`src/rtl/lut_port_arbiter_if.sv`:
```
// Bundle of the requester handshake, read-return and LUT memory signals for
// lut_port_arbiter.
//   req     [N]          per-requester read request, held until ack
//   adr     [N*ADDR_W]   packed requester addresses, slot i at [i*ADDR_W +: ADDR_W]
//   ack     [N]          one-cycle grant pulse per requester
//   rvalid  [N]          one-cycle read-return pulse per requester
//   rdat    [DATA_W]     read data, qualified by rvalid
//   lut_re               LUT read enable
//   lut_adr [ADDR_W]     LUT address
//   lut_dat [DATA_W]     LUT read data, LUT_LAT cycles after lut_re
// slave  : arbiter side.  master : requesters + LUT memory side.
interface lut_port_arbiter_if #(
  parameter int N      = 3,
  parameter int ADDR_W = 10,
  parameter int DATA_W = 16
);
  logic [N-1:0]        req;
  logic [N*ADDR_W-1:0] adr;
  logic [N-1:0]        ack;
  logic [N-1:0]        rvalid;
  logic [DATA_W-1:0]   rdat;
  logic                lut_re;
  logic [ADDR_W-1:0]   lut_adr;
  logic [DATA_W-1:0]   lut_dat;

  modport slave  (input  req, adr, lut_dat,
                  output ack, rvalid, rdat, lut_re, lut_adr);
  modport master (output req, adr, lut_dat,
                  input  ack, rvalid, rdat, lut_re, lut_adr);
endinterface

```
`src/rtl/lut_port_arbiter.sv`:
```
// Round-robin arbiter sharing one synchronous-read sine LUT port between N
// phase-accumulator requesters. Each grant pushes a tag into a LUT_LAT+1 deep
// shift register so the returning word is steered only to the requester that
// issued the address, at a fixed LUT_LAT+1 cycles after its ack.
// Ports:
//   sys_clk   clock
//   sys_rst   asynchronous active-high reset
//   bus       lut_port_arbiter_if.slave (req/adr/ack/rvalid/rdat/lut_*)
// Optional (macro LUT_ARB_STATS_EN):
//   stats_clr in  1      synchronous clear of the wait counters
//   wait_cnt  out N*16   per-requester saturating wait-cycle counters
module lut_port_arbiter #(
  parameter int N       = 3,
  parameter int ADDR_W  = 10,
  parameter int DATA_W  = 16,
  parameter int LUT_LAT = 1
) (
  input  logic               sys_clk,
  input  logic               sys_rst,
  lut_port_arbiter_if.slave  bus
`ifdef LUT_ARB_STATS_EN
  ,
  input  logic               stats_clr,
  output logic [N*16-1:0]    wait_cnt
`endif
);

  localparam int IDX_W = $clog2(N);
  localparam int TAG_D = LUT_LAT + 1;

  logic [N-1:0]                 ack_q, ack_d;
  logic [N-1:0]                 rvalid_q, rvalid_d;
  logic [DATA_W-1:0]            rdat_q, rdat_d;
  logic                         lut_re_q, lut_re_d;
  logic [ADDR_W-1:0]            lut_adr_q, lut_adr_d;
  logic [IDX_W-1:0]             ptr_q, ptr_d;
  logic [TAG_D-1:0]             tag_vld_q, tag_vld_d;
  logic [TAG_D-1:0][IDX_W-1:0]  tag_idx_q, tag_idx_d;

  logic [N-1:0]                 eligible;
  logic [N-1:0]                 grant;
  logic                         win_vld;
  logic [IDX_W-1:0]             win_idx;
  logic [IDX_W-1:0]             cand;

  // Search order ptr+1, ptr+2, ... wrapping; the pointer itself comes last.
  always_comb begin
    eligible = bus.req & ~ack_q;
    win_vld  = 1'b0;
    win_idx  = '0;
    cand     = '0;
    for (int unsigned off = 1; off <= N; off++) begin
      cand = IDX_W'((32'(ptr_q) + off) % N);
      if (!win_vld && eligible[cand]) begin
        win_vld = 1'b1;
        win_idx = cand;
      end
    end
    grant = win_vld ? (N'(1) << win_idx) : '0;
  end

  always_comb begin
    ack_d     = grant;
    lut_re_d  = win_vld;
    lut_adr_d = win_vld ? bus.adr[win_idx*ADDR_W +: ADDR_W] : lut_adr_q;
    ptr_d     = win_vld ? win_idx : ptr_q;
    tag_vld_d = {tag_vld_q[TAG_D-2:0], win_vld};
    tag_idx_d = {tag_idx_q[TAG_D-2:0], win_idx};
    rvalid_d  = '0;
    rdat_d    = rdat_q;
    // The oldest tag lines up with the LUT word for the address it issued.
    if (tag_vld_q[TAG_D-1]) begin
      rvalid_d = N'(1) << tag_idx_q[TAG_D-1];
      rdat_d   = bus.lut_dat;
    end
  end

  always_ff @(posedge sys_clk or posedge sys_rst) begin
    if (sys_rst) begin
      ack_q     <= '0;
      rvalid_q  <= '0;
      rdat_q    <= '0;
      lut_re_q  <= 1'b0;
      lut_adr_q <= '0;
      ptr_q     <= IDX_W'(N - 1);
      tag_vld_q <= '0;
      tag_idx_q <= '0;
    end else begin
      ack_q     <= ack_d;
      rvalid_q  <= rvalid_d;
      rdat_q    <= rdat_d;
      lut_re_q  <= lut_re_d;
      lut_adr_q <= lut_adr_d;
      ptr_q     <= ptr_d;
      tag_vld_q <= tag_vld_d;
      tag_idx_q <= tag_idx_d;
    end
  end

  assign bus.ack     = ack_q;
  assign bus.rvalid  = rvalid_q;
  assign bus.rdat    = rdat_q;
  assign bus.lut_re  = lut_re_q;
  assign bus.lut_adr = lut_adr_q;

`ifdef LUT_ARB_STATS_EN
  logic [N-1:0][15:0] wait_cnt_q, wait_cnt_d;

  always_comb begin
    wait_cnt_d = wait_cnt_q;
    for (int unsigned i = 0; i < N; i++) begin
      if (stats_clr)
        wait_cnt_d[i] = '0;
      else if (eligible[i] && !grant[i] && (wait_cnt_q[i] != '1))
        wait_cnt_d[i] = wait_cnt_q[i] + 16'd1;
    end
  end

  always_ff @(posedge sys_clk or posedge sys_rst) begin
    if (sys_rst) wait_cnt_q <= '0;
    else         wait_cnt_q <= wait_cnt_d;
  end

  assign wait_cnt = wait_cnt_q;
`endif

endmodule

```
`src/flat_wrapper.sv`:
```
// flat-port wrapper written by rule: the top's interface ports become plain ports
module lut_port_arbiter_flat 
#(
  parameter int N       = 3,
  parameter int ADDR_W  = 10,
  parameter int DATA_W  = 16,
  parameter int LUT_LAT = 1
)
  (sys_clk, sys_rst, bus_req, bus_adr, bus_lut_dat, bus_ack, bus_rvalid, bus_rdat, bus_lut_re, bus_lut_adr);
  lut_port_arbiter_if #(.N(N), .ADDR_W(ADDR_W), .DATA_W(DATA_W)) bus_i ();
  input  logic sys_clk;
  input  logic sys_rst;
  input wire logic [$bits(bus_i.req)-1:0] bus_req;
  input wire logic [$bits(bus_i.adr)-1:0] bus_adr;
  input wire logic [$bits(bus_i.lut_dat)-1:0] bus_lut_dat;
  output wire logic [$bits(bus_i.ack)-1:0] bus_ack;
  output wire logic [$bits(bus_i.rvalid)-1:0] bus_rvalid;
  output wire logic [$bits(bus_i.rdat)-1:0] bus_rdat;
  output wire logic [$bits(bus_i.lut_re)-1:0] bus_lut_re;
  output wire logic [$bits(bus_i.lut_adr)-1:0] bus_lut_adr;
  assign bus_i.req = bus_req;
  assign bus_i.adr = bus_adr;
  assign bus_i.lut_dat = bus_lut_dat;
  assign bus_ack = bus_i.ack;
  assign bus_rvalid = bus_i.rvalid;
  assign bus_rdat = bus_i.rdat;
  assign bus_lut_re = bus_i.lut_re;
  assign bus_lut_adr = bus_i.lut_adr;
  lut_port_arbiter #(.N(N), .ADDR_W(ADDR_W), .DATA_W(DATA_W), .LUT_LAT(LUT_LAT)) u_core (.sys_clk(sys_clk), .sys_rst(sys_rst), .bus(bus_i));
endmodule
```
`config.mk`:
```
export PLATFORM = ihp-sg13g2
export DESIGN_NAME = lut_port_arbiter_flat
export DESIGN_NICKNAME = d
export VERILOG_FILES = /design/src/rtl/lut_port_arbiter_if.sv /design/src/rtl/lut_port_arbiter.sv /design/src/flat_wrapper.sv
export SDC_FILE = /design/constraint.sdc
export NUM_CORES = 1
export LEC_CHECK = 0
export ABC_AREA = 1
export BUFFER_PORTS_ARGS = -buffer_cell sg13g2_buf_2
export CAP_MARGIN = 10
export CORE_MARGIN = 18
export CORE_UTILIZATION = 35
export DETAILED_ROUTE_END_ITERATION = 6
export SETUP_SLACK_MARGIN = 0.1
export SLEW_MARGIN = 30
export SYNTH_ARGS = -nofsm -noshare
export SYNTH_HDL_FRONTEND = slang
export SYNTH_SLANG_ARGS = --single-unit
```
`constraint.sdc`:
```
create_clock -name sys_clk -period 1 [get_ports sys_clk]
set_input_delay 0.1 -clock sys_clk [delete_from_list [all_inputs] [get_ports sys_clk]]
set_output_delay 0.1 -clock sys_clk [all_outputs]
set_load 0.03 [all_outputs]
```
# Word level (Yosys, flattened, before mapping)
# Index checks and enable logic that the tools add are counted.
dict set report op_classes {
  n_addsub 3
  mul 1
  n_div 3
  magnitude_cmp 3
  shift 3
  n_mux 14
  bitwise 2
  reduce_logical 4
}
# op n
set op_table {}
lappend op_table {{remainder unit 32 x 2 -> 32 bit, second input constant} 3}
lappend op_table {{indexed part select 30 x 7 -> 10 bit} 1}
lappend op_table {{< comparator 2 x 3 -> 1 bit, second input constant} 3}
lappend op_table {{adder 2 x 2 -> 3 bit, second input constant} 2}
lappend op_table {{binary-select mux 1 bit (select 2 bit)} 3}
lappend op_table {{two-way mux 1 bit} 6}
lappend op_table {{two-way mux 2 bit} 3}
lappend op_table {{two-way mux 3 bit} 2}
lappend op_table {{left shift 1 x 2 -> 3 bit, first input constant} 2}
lappend op_table {{multiplier 2 x 3 -> 5 bit, second input constant} 1}
lappend op_table {{adder 2 x 1 -> 3 bit, second input constant} 1}
lappend op_table {{bitwise AND 3 bit} 1}
lappend op_table {{NOT 3 bit} 1}
lappend op_table {{logical AND 1 bit} 2}
lappend op_table {{zero test 1 bit} 2}
dict set report word_totals {
  regBits 41
  in_bits 51
  out_inout_bits 33
  elab_cells 42
}

# Logic depth before layout (Yosys ltp)
# Gate-level depths: netlist of the first run.
dict set report logic_depth {
  depth_word 13
  ltp_mapped 14
  mapped_depth_nobuf 13
}

# Worst setup path before layout of the first run
# Ideal clock, no wire load.
dict set report synth_timing {
  kind {flip-flop to flip-flop}
  start {register u_core.ack_q[0] (netlist: u_core.bus.ack[0])}
  end {register u_core.lut_adr_q[0] (netlist: u_core.bus.lut_adr[0])}
  setup_ns 0.119
  t_arrival_ns 1.026
  required_ns 0.881
  slack_ns -0.145
  path_stages_with_launch 14
  n_path_buf 1
  synth_period_minus_slack_ns 1.145
  path_cell_list {dfrbpq_1 > inv_1 > nand2_1 > nor2_1 > nor2_1 > nand2_1 > nor2_2 > nand3_1 > nand2_2 > buf_4 > nand2_1 > nor2b_1 > nand2_1 > nand2_1}
}
dict set report synth_between {
  elab_chain_cells 13
  elab_cells_between_ends 20
  classes_between {mul: 1; shift: 1; mux: 12; bitwise: 2; reduce/logical: 4}
}
# element line
set synth_lines {}
lappend synth_lines {{start: declaration} lut_port_arbiter.sv:31} ;# logic [N-1:0] ack_q, ack_d;
lappend synth_lines {{start signal: assignment} lut_port_arbiter.sv:89} ;# ack_q <= ack_d;
lappend synth_lines {{NOT 3 bit *} lut_port_arbiter.sv:48} ;# eligible = bus.req & ~ack_q;
lappend synth_lines {{bitwise AND 3 bit *} lut_port_arbiter.sv:48}
lappend synth_lines {{binary-select mux 1 bit (select 2 bit)} lut_port_arbiter.sv:54} ;# if (!win_vld && eligible[cand]) begin
lappend synth_lines {{two-way mux 1 bit (implied by the code)} lut_port_arbiter.sv:54}
lappend synth_lines {{two-way mux 1 bit} lut_port_arbiter.sv:54}
lappend synth_lines {{zero test 1 bit} lut_port_arbiter.sv:54}
lappend synth_lines {{logical AND 1 bit} lut_port_arbiter.sv:54}
lappend synth_lines {{two-way mux 1 bit} lut_port_arbiter.sv:54}
lappend synth_lines {{zero test 1 bit} lut_port_arbiter.sv:54}
lappend synth_lines {{logical AND 1 bit} lut_port_arbiter.sv:54}
lappend synth_lines {{two-way mux 2 bit} lut_port_arbiter.sv:54}
lappend synth_lines {{multiplier 2 x 3 -> 5 bit} lut_port_arbiter.sv:65} ;# lut_adr_d = win_vld ? bus.adr[win_idx*ADDR_W +: ADDR_W] : lut_adr_q;
lappend synth_lines {{indexed part select 30 x 7 -> 10 bit} lut_port_arbiter.sv:65}
lappend synth_lines {{end signal: assignment} lut_port_arbiter.sv:93} ;# lut_adr_q <= lut_adr_d;
lappend synth_lines {{end: declaration} lut_port_arbiter.sv:35} ;# logic [ADDR_W-1:0] lut_adr_q, lut_adr_d;
# Mark *: on every way between the ends. The rest lies on a longest branch, timed or not. The select of a mux whose other input is x is not followed.
# A chain may end at the register's enable or synchronous reset.

# Final worst setup path of the first run
dict set report layout_timing {
  start {register u_core.ptr_q[0]}
  end {register u_core.ack_q[0] (netlist: u_core.bus.ack[0])}
}
dict set report layout_between {
  elab_chain_cells 13
  elab_cells_between_ends 24
  classes_between {add/sub: 3; div: 3; shift: 1; mux: 13; reduce/logical: 4}
}
# element line
set layout_lines {}
lappend layout_lines {{start: declaration} lut_port_arbiter.sv:36} ;# logic [IDX_W-1:0] ptr_q, ptr_d;
lappend layout_lines {{start signal: assignment} lut_port_arbiter.sv:85} ;# ptr_q <= IDX_W'(N - 1);
lappend layout_lines {{start signal: assignment} lut_port_arbiter.sv:94} ;# ptr_q <= ptr_d;
lappend layout_lines {{adder 2 x 1 -> 3 bit} lut_port_arbiter.sv:53} ;# cand = IDX_W'((32'(ptr_q) + off) % N);
lappend layout_lines {{remainder unit 32 x 2 -> 32 bit} lut_port_arbiter.sv:53}
lappend layout_lines {{binary-select mux 1 bit (select 2 bit)} lut_port_arbiter.sv:54}
lappend layout_lines {{two-way mux 1 bit (implied by the code)} lut_port_arbiter.sv:54}
lappend layout_lines {{two-way mux 1 bit} lut_port_arbiter.sv:54}
lappend layout_lines {{zero test 1 bit} lut_port_arbiter.sv:54}
lappend layout_lines {{logical AND 1 bit} lut_port_arbiter.sv:54}
lappend layout_lines {{two-way mux 1 bit} lut_port_arbiter.sv:54}
lappend layout_lines {{zero test 1 bit} lut_port_arbiter.sv:54}
lappend layout_lines {{logical AND 1 bit} lut_port_arbiter.sv:54}
lappend layout_lines {{two-way mux 2 bit} lut_port_arbiter.sv:54}
lappend layout_lines {{left shift 1 x 2 -> 3 bit} lut_port_arbiter.sv:59} ;# grant = win_vld ? (N'(1) << win_idx) : '0;
lappend layout_lines {{two-way mux 3 bit *} lut_port_arbiter.sv:59}
lappend layout_lines {{net u_core.ack_d[0]} lut_port_arbiter.sv:31}
# Mark *: on every way through the listed nets, which the timed path passes. The rest lies on a longest branch. The select of a mux whose other input is x is not followed.

==> results of run 1 <==
[worst max-delay path: cells and delay by family, from the launching register on]
family                 cells  cell delay (ns)
AND/OR/NAND/NOR            6             0.47
buffers and inverters      4             0.26
flip-flops                 1             0.22
XOR/XNOR                   1             0.16
[per-layer routing]
layer	GRT usage, %	vias to the layer above	part of all wire (%)
Metal2	14.5	745	51
Metal1	-	972	-
Metal4	0	2	1.5
Metal3	9.51	27	47
Metal5	0	-	0.039
[flip-flops by register name (all words and copies together) (netlist names)]
signal              count
u_core.bus.ack          2
u_core.bus.rvalid       3
u_core.tag_idx_q        2
u_core.bus.rdat        16
u_core.ptr_q            2
u_core.tag_vld_q        2
u_core.tag_idx_d        1
u_core.bus.lut_adr     10
[cell usage after synthesis, types with 2 or more instances]
| cell type | instances | share of area (%) |
|---|---|---|
| nor2b_1 | 10 | 2.6 |
| mux2_1 | 16 | 8.4 |
| inv_2 | 2 | 0.42 |
| inv_1 | 33 | 5.2 |
| nand2_2 | 5 | 1.6 |
| buf_2 | 2 | 0.52 |
| nand2b_1 | 10 | 2.6 |
| nor3_1 | 2 | 0.52 |
| dfrbpq_1 | 38 | 54 |
| nand2_1 | 76 | 16 |
| nor2_1 | 11 | 2.3 |
| buf_1 | 4 | 0.84 |
| nor2_2 | 5 | 1.6 |
| nand3_1 | 4 | 1.0 |
[kinds of logic after synthesis]
group                  share of synthesized area, %
multiplexers                                   8.37
flip-flops                                     53.7
buffers and inverters                          8.06
XOR/XNOR                                      0.419
AND/OR/NAND/NOR                                28.8
AO/OA/AOI/OAI                                 0.628
[metrics by stage]
step	utilization [%]	power (mW)	setup TNS [ns]	cell area (um2)
global placement	45.9	6.66	-2.31	4460
detailed placement	45.9	6.71	-2.69	4460
global route	49.3	8.33	-4.70	4790
CTS	48.5	7.60	-2.49	4710
floorplan	-	5.44	-0.776	3480
finish	49.3	7.75	-2.82	4790
[power by group through the flow]
stage	combinational (mW)	clock [mW]	sequential, mW
detailed placement	3.44	0	3.27
global placement	3.41	0	3.26
finish	3.76	0.739	3.25
floorplan	1.73	0	3.71
CTS	3.58	0.768	3.25
global route	4.18	0.836	3.31
[how the worst min path moves through the flow]
stage | slack, ns | start | end | depth (start not counted)
5_1_grt | 0.05 | bus_lut_dat[15] | u_core.bus.rdat[15]$_DFFE_PP0P_ | 2
3_5_place_dp | 0.20 | u_core.tag_vld_q[0]$_DFF_PP0_ | u_core.tag_vld_q[1]$_DFF_PP0_ | 0
2_1_floorplan | 0.20 | u_core.tag_idx_d[2]$_DFF_PP0_ | u_core.tag_idx_q[2]$_DFF_PP0_ | 0
3_3_place_gp | 0.20 | u_core.tag_vld_q[0]$_DFF_PP0_ | u_core.tag_vld_q[1]$_DFF_PP0_ | 0
4_1_cts | 0.06 | bus_lut_dat[15] | u_core.bus.rdat[15]$_DFFE_PP0P_ | 2
6_report | 0.07 | bus_lut_dat[15] | u_core.bus.rdat[15]$_DFFE_PP0P_ | 2
[repair_timing]
action	CTS	global route
gates resized for setup	6	13
setup endpoints to repair	15	16
setup buffers	7	3
pin swaps	4	9
[cell type report]
class | count | area, um2
fill | 610 | 4930
multi-input combinational | 144 | 1360
inverter | 35 | 201
clock inverter | 2 | 10.9
sequential | 38 | 1870
clock buffer | 14 | 167
timing repair buffer | 130 | 1180
==> key figures, run 1 <==
Routing
  – Via count: about 1,700
  – Drt initial violations: between 70 and 80
  – DRT antenna net count: 0
  – Via density: 4.81
  – Detailed Route WL: 7.61 mm
  – DRT Metal2 WL: between 3 and 4 mm
  – DR WL/cell: between 20 and 25 um
  – Metal3 WL: between 3 and 4 mm
  – DRT Pass-1 Iters: 5
  – DRC: 0
  – Wire length on Metal4: between 100 and 150 um

Final layout
  – Area growth, synth to finish: 38.1%
  – Final nets: approximately 410
  – Fraction of layout cells with a size suffix above 1: between 30 and 40%
  – Post-Layout Cell Count: 363
  – Most frequent cells in the layout: 92 x buf_2, 70 x nand2_1, 37 x buf_1
  – Most common cell after layout, fill and taps aside: buf_2
  – Antenna diode count: 0

Floorplanning
  – N_taps: 0
  – Die width: 136 um
  – Die height: approximately 140 um
  – Initial Utilization: 35.7%
  – I/O pin count: 84
  – Core area: approximately 0.0097 mm2
  – Row count: 26
  – Die footprint: between 0.015 and 0.02 mm2

Timing
  – Hold WS: 0.0702 ns
  – Final setup fails: 14
  – Period Utilization, post-route: 126%
  – Hold Violations, Final: 0
  – Worst-Margin Slew: between 0.2 and 0.25 ns
  – Max-fanout violation count: 0
  – Highest clock rate: ~800 MHz
  – Final Skew: 0.00497 ns
  – Slew Limit Fails: 0
  – RSZ-0062 raised after global routing: yes
  – Tmin final: roughly 1.3 ns
  – Slew headroom: between 90% and 100%
  – Final worst slack: -0.255 ns

Clock network
  – Reg clk slew, reported paths: about 0.04 ns
  – TritonCTS buffer count: 9
  – Clock Tree Buf Depth: 2
  – H-tree Lvls: 3
  – Hold_buf cts: 0
  – CTS tree: built
  – Clock Sink Count: 38
  – Worst-Skew Late Latency: approximately 0.22 ns
  – Clk Tree Root Cell: buf_4

Power
  – Combinational share of power: 48.6%
  – Clock share of power: 9.5%
  – Sw frac: between 30% and 40%
  – Pint: slightly above 5 mW
  – Part of the power in registers: approximately two fifths
  – Switch Pwr: 2.61 mW
  – Pleak: roughly 330 nW
  – VDD IR max: 37.0 mV
  – Pwr Density: ~1600 mW/mm2

Setup path
  – Worst EP arrival: 1.35 ns
  – Critical path, cell by cell: xor2_1, nand2_1, nand2_2, nor2_2, nand3_1, buf_1, buf_1, buf_1, buf_1, nand3_1, nor2_1
  – CP Data Required Time: 1.09 ns
  – Crit path launch: u_core.ptr_q[0]$_DFFE_PP0P_
  – Type of the worst setup path: register to register
  – Setup crit end kind: register
  – Slowest stage delay, CP: between 0.2 and 0.25 ns
  – Flop2flop setup slack: -0.26 ns
  – Worst r2r src: u_core.ptr_q[0]$_DFFE_PP0P_
  – Startpoint Class: register
  – Critical path's slowest cell: dfrbpq_2
  – Worst Path Max Fanout: 5
  – Most frequent CP cell: buf_1
  – Reg2Reg Capture Point: u_core.bus.ack[0]$_DFF_PP0_
  – Crit path to: u_core.bus.ack[0]$_DFF_PP0_
  – Worst-case reg-to-reg path depth: 11

Synthesis
  – Number of distinct library cells after synthesis: 21
  – Post-Synthesis Mean Instance Area: about 15 um2
  – Cell Area, Synth: roughly 0.0035 mm2
  – Cell count after synthesis: ~230
  – #FFs+latches synth: 38
  – Syn Nets: roughly 280
  – Post-synthesis sequential area ratio: a little over half
  – YS warnings: 1
  – Top FF cell, synth: dfrbpq_1

Global routing
  – Largest net degree at the start of global routing: 9
  – Vias in the first global route: approximately 1,900
  – GRT Util Overall: under 10%
  – First-pass GRT wire length: approximately 12 mm
  – Congestion Overflow GR: 0
  – Initial antenna violation count: 0

Placed design
  – Pre-CTS WS: -0.242 ns
  – Placed insts: roughly 340
  – Post-detail-place hpwl: 6.13 mm
  – Routability Congestion: 0.529
  – Port bufs: slightly above 80

Outcome
  – Status: finished, violations left
  – Failing checks: setup timing

Hold path
  – HP Class: primary input to register

Flow run
  – Max_cap viols: 0
No activity file was read; power rests on OpenSTA's default activity.
==> inputs of run 2 (changes only) <==
--- a/config.mk
+++ b/config.mk
@@ -7,7 +7,7 @@
 export LEC_CHECK = 0
 export ABC_AREA = 1
 export BUFFER_PORTS_ARGS = -buffer_cell sg13g2_buf_2
-export CAP_MARGIN = 10
+export CORE_ASPECT_RATIO = 1.5
 export CORE_MARGIN = 18
 export CORE_UTILIZATION = 35
 export DETAILED_ROUTE_END_ITERATION = 6
==> key figures, run 2 (synthesized netlist as in run 1, its figures left out) <==
Floorplanning
  – Die height: 158 um (+17%)
  – Initial Utilization: 35.5% (-0.13 points)
  – Die footprint: 0.0185 mm2 (+0.80%)
  – Core area: 0.00975 mm2 (+0.37%)
  – Die width: 117 um (-13%)
  – Row count: 32 (+23%)
  – N_taps: 0 (unchanged)
  – I/O pin count: 84 (unchanged)

Setup path
  – CP Depth: 15 (+4)
  – Flop2flop setup slack: -0.33 ns (-0.07 ns)
  – WP buf/inv: 14 (+10)
  – CP Data Required Time: 1.11 ns (+0.02 ns)
  – Critical path's slowest cell: dfrbpq_2
  – Worst Path Max Fanout: 4 (-1)
  – Most frequent CP cell: buf_1
  – Worst EP arrival: 1.43 ns (+0.08 ns)
  – Crit path launch: u_core.ptr_q[1]$_DFFE_PP1P_
  – Worst r2r src: u_core.ptr_q[1]$_DFFE_PP1P_
  – Type of the worst setup path: register to register
  – Critical path, cell by cell: inv_2, buf_1, buf_2, buf_2, buf_2, buf_2, buf_2, buf_1, buf_1, buf_1, buf_1, buf_1, buf_1, buf_1, o21ai_1
  – Startpoint Class: register
  – Setup crit end kind: register
  – Reg2Reg Capture Point: u_core.ptr_q[1]$_DFFE_PP1P_
  – Delay-heaviest family, CP: buffers and inverters
  – Slowest stage delay, CP: 0.22 ns (about the same)
  – Worst-case reg-to-reg path depth: 15 (+4)

Placed design
  – Pre-CTS WS: -0.212 ns (+0.0301 ns)
  – Routability Congestion: 0.528 (-0.23%)
  – Post-detail-place hpwl: 5.95 mm (-2.9%)
  – Port bufs: 83 (unchanged)

Final layout
  – Final nets: 423 (+3.4%)
  – Most common cell after layout, fill and taps aside: buf_2
  – Antenna diode count: 0 (unchanged)
  – Max reg flops: 16 (unchanged)
  – Fraction of layout cells with a size suffix above 1: 39.5% (+2.1 points)
  – Number of fillers in the final layout: 587 (-3.8%)
  – Area growth, synth to finish: 43.5%
  – Most frequent cells in the layout: 92 x buf_2, 63 x nand2_1, 48 x buf_1

Routing
  – DR WL/cell: 20.7 um (-1.1%)
  – Via count: 1,764 (+1.0%)
  – DRC: 0 (unchanged)
  – Via density: 4.68 (-2.7%)
  – Detailed Route WL: 7.82 mm (+2.7%)
  – DRT antenna net count: 0 (unchanged)
  – DRT Pass-1 Iters: 4 (-1)
  – Drt initial violations: 116 (+47%)

Clock network
  – CTS tree: built
  – Clock Tree Buf Depth: 2 (unchanged)
  – TritonCTS buffer count: 9 (unchanged)
  – Clock Sink Count: 38 (unchanged)
  – Hold_buf cts: 0 (unchanged)
  – Worst-Skew Late Latency: 0.23 ns (about the same)
  – Clk Tree Root Cell: buf_4
  – Reg clk slew, reported paths: 0.05 ns (about the same)
  – H-tree Lvls: 3 (unchanged)

Hold path
  – Hold Path Stages: 2 (unchanged)
  – HP Class: primary input to register
  – Hold_sp: bus_lut_dat[2]
  – WHS Endpoint: u_core.bus.rdat[2]$_DFFE_PP0P_

Power
  – Total power: 8.06 mW (+4.0%)
  – Pleak: 328 nW (-0.98%)
  – VDD IR max: 11.9 mV (-68%)
  – Pwr Density: 1620 mW/mm2 (about the same)

Global routing
  – Congestion Overflow GR: 0 (unchanged)
  – Initial antenna violation count: 0 (unchanged)
  – Vias in the first global route: 1,806 (-5.2%)
  – GRT Util Overall: 5.91% (+0.060 points)
  – Largest net degree at the start of global routing: 9 (unchanged)
  – First-pass GRT wire length: 11.6 mm (-0.56%)

Timing
  – Max-fanout violation count: 0 (unchanged)
  – Highest clock rate: 754 MHz (-5.3%)
  – Worst-Margin Slew: 0.228 ns (-0.0108 ns)
  – Hold Violations, Final: 0 (unchanged)
  – Slew headroom: 90.9% (+0.43 points)
  – Final worst slack: -0.326 ns (-0.0703 ns)
  – Final setup fails: 16 (+2)
  – Period Utilization, post-route: 133% (+7.0 points)
  – Tmin final: 1.33 ns (+0.0703 ns)
  – Final Skew: 0.0101 ns (+0.00518 ns)
  – Slew Limit Fails: 0 (unchanged)
  – RSZ-0062 raised after global routing: yes

Outcome
  – Failing checks: setup timing
  – Status: finished, violations left

Flow run
  – Max_cap viols: 0 (unchanged)
[run 2: cell count changes in the layout (fill, tap and decap cells not counted), sizes merged]
cell | before | now
buf | 144 | 158
[run 2: routing by layer]
metal | up-vias | part of all wire [%] | global-route usage, % | wire [um]
Metal1 | 1001 | - | - | -
Metal2 | 740 | 57 | 16.2 | 4470
Metal3 | 23 | 41 | 8.50 | 3230
Metal4 | 0 | 1.5 | 0.133 | 115
Metal5 | - | 0 | 0 | 0
[run 2: worst max path at each step]
stage,to
2_1_floorplan,u_core.bus.lut_adr[0]$_DFFE_PP0P_
3_3_place_gp,u_core.bus.lut_adr[5]$_DFFE_PP0P_
3_5_place_dp,u_core.bus.lut_adr[3]$_DFFE_PP0P_
4_1_cts,u_core.bus.lut_adr[5]$_DFFE_PP0P_
5_1_grt,u_core.ptr_q[1]$_DFFE_PP1P_
6_report,u_core.ptr_q[1]$_DFFE_PP1P_
[run 2: final cells by class]
| cell class | instances | area, um2 | area share, % |
|---|---|---|---|
| sequential | 38 | 1870 | 37.5 |
| multi-input combinational | 144 | 1400 | 28.1 |
| timing repair buffer | 144 | 1330 | 26.8 |
| inverter | 35 | 201 | 4.05 |
| clock buffer | 14 | 167 | 3.35 |
| clock inverter | 2 | 10.9 | 0.219 |
[run 2: stage by stage]
step | TNS (ns) | instances | cell area (um2) | utilization (%) | hold slack (ns)
global placement | -2.23 | 340 | 4520 | 46.3 | 0.193
floorplan | -0.776 | 225 | 3480 | - | 0.201
CTS | -2.70 | 373 | 4900 | 50.2 | 0.0569
global route | -4.80 | 377 | 4980 | 51.0 | 0.0363
detailed placement | -2.46 | 340 | 4520 | 46.3 | 0.200
finish | -3.43 | 377 | 4980 | 51.0 | 0.0677
[run 2: power by group]
part           internal [mW]  switching [mW]
sequential              3.02           0.217
clock                  0.392           0.353
combinational           1.92            2.15
[run 2: repair_timing]
action / CTS / global route
setup endpoints to repair: 16 / 16
hold endpoints to repair: 0 / 0
setup buffers: 17 / 4
resized for setup: 16 / 14
gates cloned: 0 / 0
pin swaps: 17 / 10
==> inputs of run 3 (changes only) <==
--- a/config.mk
+++ b/config.mk
@@ -9,8 +9,9 @@
 export BUFFER_PORTS_ARGS = -buffer_cell sg13g2_buf_2
 export CORE_ASPECT_RATIO = 1.5
 export CORE_MARGIN = 18
-export CORE_UTILIZATION = 35
+export CORE_UTILIZATION = 45
 export DETAILED_ROUTE_END_ITERATION = 6
+export PLACE_DENSITY = 0.78
 export SETUP_SLACK_MARGIN = 0.1
 export SLEW_MARGIN = 30
 export SYNTH_ARGS = -nofsm -noshare
==> key figures, run 3 (synthesized netlist as in run 1, its figures left out) <==
Routing
  – Via density: 4.77 (+1.8%)
  – Drt initial violations: 70 (-40%)
  – DRC: 0 (unchanged)
  – DR WL/cell: 21.0 um (+1.3%)
  – DRT antenna net count: 0 (unchanged)
  – DRT Pass-1 Iters: 4 (unchanged)
  – Via count: 1,706 (-3.3%)
  – Detailed Route WL: 7.52 mm (-3.8%)

Timing
  – Tmin final: 1.30 ns (-0.0236 ns)
  – Highest clock rate: 768 MHz (+1.8%)
  – Final worst slack: -0.302 ns (+0.0236 ns)
  – Slew headroom: 91.9% (+1.0 points)
  – Slew Limit Fails: 0 (unchanged)
  – Hold Violations, Final: 0 (unchanged)
  – Period Utilization, post-route: 130% (-2.4 points)
  – RSZ-0062 raised after global routing: yes
  – Final setup fails: 16 (unchanged)
  – Max-fanout violation count: 0 (unchanged)
  – Final Skew: 0.00438 ns (-0.00576 ns)
  – Worst-Margin Slew: 0.203 ns (-0.0252 ns)

Final layout
  – Most common cell after layout, fill and taps aside: buf_2
  – Fraction of layout cells with a size suffix above 1: 41.9% (+2.4 points)
  – Max reg flops: 16 (unchanged)
  – Most frequent cells in the layout: 87 x buf_2, 59 x nand2_1, 34 x dfrbpq_1
  – Cell area after layout: 0.00490 mm2 (-1.5%)
  – Area growth, synth to finish: 41.4%
  – Final nets: 404 (-4.5%)
  – Antenna diode count: 0 (unchanged)
  – Util after Layout: 65.2% (+14 points)

Flow run
  – Max_cap viols: 0 (unchanged)

Setup path
  – Worst EP arrival: 1.42 ns (about the same)
  – Type of the worst setup path: register to register
  – Delay-heaviest family, CP: simple AND/OR/NAND/NOR gates
  – Setup crit end kind: register
  – WP buf/inv: 2 (-12)
  – Startpoint Class: register
  – CP Data Required Time: 1.11 ns (about the same)
  – Worst-case reg-to-reg path depth: 12 (-3)
  – Critical path, cell by cell: xor2_1, nand2_1, nand2_2, nor2_2, buf_1, nand3_1, nand2_2, nor2_2, buf_2, nand2b_1, nand2_1, nand2_1
  – Critical path's slowest cell: dfrbpq_2
  – Most frequent CP cell: nand2_1
  – CP Depth: 12 (-3)
  – Slowest stage delay, CP: 0.22 ns (about the same)
  – Worst Path Max Fanout: 5 (+1)

Clock network
  – Clock Sink Count: 38 (unchanged)
  – H-tree Lvls: 3 (unchanged)
  – Clock Tree Buf Depth: 2 (unchanged)
  – Reg clk slew, reported paths: 0.04 ns (about the same)
  – Worst-Skew Late Latency: 0.23 ns (about the same)
  – TritonCTS buffer count: 9 (unchanged)
  – Hold_buf cts: 0 (unchanged)
  – Clk Tree Root Cell: buf_4
  – CTS tree: built

Power
  – Pleak: 199 nW (-39%)
  – Pwr Density: 1640 mW/mm2 (+1.6%)
  – VDD IR max: 18.3 mV (+54%)
  – Total power: 8.06 mW (about the same)

Outcome
  – Status: finished, violations left
  – Failing checks: setup timing

Global routing
  – Largest net degree at the start of global routing: 9 (unchanged)
  – Congestion Overflow GR: 0 (unchanged)
  – First-pass GRT wire length: 11.1 mm (-4.8%)
  – GRT Util Overall: 6.77% (+0.85 points)
  – Vias in the first global route: 1,741 (-3.6%)
  – Initial antenna violation count: 0 (unchanged)

Placed design
  – Port bufs: 83 (unchanged)
  – Routability Congestion: 0.545 (+3.2%)
  – Post-detail-place hpwl: 5.93 mm (-0.32%)
  – Dpl cell area: 0.00449 mm2 (-0.60%)

Hold path
  – Hold Path Stages: 2 (unchanged)
  – HP Class: primary input to register

Floorplanning
  – Core area: 0.00752 mm2 (-23%)
  – N_taps: 0 (unchanged)
  – Row count: 28 (-13%)
  – Die height: 144 um (-9.1%)
  – Die width: 108 um (-8.2%)
  – I/O pin count: 84 (unchanged)
  – Die footprint: 0.0155 mm2 (-17%)
  – Initial Utilization: 46.1% (+11 points)
## run 3: worst register-to-register path, stage delays in order, from the launching register on
cell	delay, ns
dfrbpq_2	0.22
xor2_1	0.19
nand2_1	0.10
nand2_2	0.05
nor2_2	0.04
buf_1	0.07
nand3_1	0.06
nand2_2	0.11
nor2_2	0.11
buf_2	0.12
nand2b_1	0.06
nand2_1	0.04
nand2_1	0.04
## run 3: power breakdown
group / switching (mW) / internal, mW / total, mW
clock: 0.337 / 0.391 / 0.728
sequential: 0.239 / 3.02 / 3.26
combinational: 2.11 / 1.96 / 4.07
## run 3: what timing repair did
action                     in CTS  in global routing
setup endpoints to repair      16                 16
setup buffers                   2                  3
pin swaps                       9                 19
resized for setup               9                 28
## run 3: metal layers
metal	track usage (%)	wire [um]
Metal2	18.7	4570
Metal3	9.40	2840
Metal4	0	93
Metal5	0	9
## run 3: layout make-up
type	count	area (um2)
fill	392	2620
timing repair buffer	125	1240
clock inverter	2	10.9
clock buffer	14	167
sequential	38	1870
inverter	35	201
multi-input combinational	144	1410
## run 3: path summary, 6_finish.rpt
kind                                               start                                end  slack, ns
max                          u_core.ptr_q[0]$_DFFE_PP0P_  u_core.bus.lut_adr[3]$_DFFE_PP0P_      -0.30
min                                       bus_lut_dat[3]     u_core.bus.rdat[3]$_DFFE_PP0P_       0.07
max reg2reg                  u_core.ptr_q[0]$_DFFE_PP0P_  u_core.bus.lut_adr[3]$_DFFE_PP0P_      -0.30
min reg2reg                u_core.tag_vld_q[0]$_DFF_PP0_      u_core.tag_vld_q[1]$_DFF_PP0_       0.21
max in group asynchronous                        sys_rst     u_core.bus.rvalid[1]$_DFF_PP0_       0.59
min in group asynchronous                        sys_rst     u_core.bus.rdat[2]$_DFFE_PP0P_       0.14
## run 3: metrics by stage
step | hold slack, ns | std cells | setup WS, ns | TNS [ns]
floorplan | 0.201 | 225 | -0.0789 | -0.776
global placement | 0.195 | 337 | -0.154 | -1.73
detailed placement | 0.201 | 337 | -0.233 | -2.49
CTS | 0.0555 | 355 | -0.230 | -2.55
global route | 0.0384 | 358 | -0.384 | -5.20
finish | 0.0671 | 358 | -0.302 | -3.93
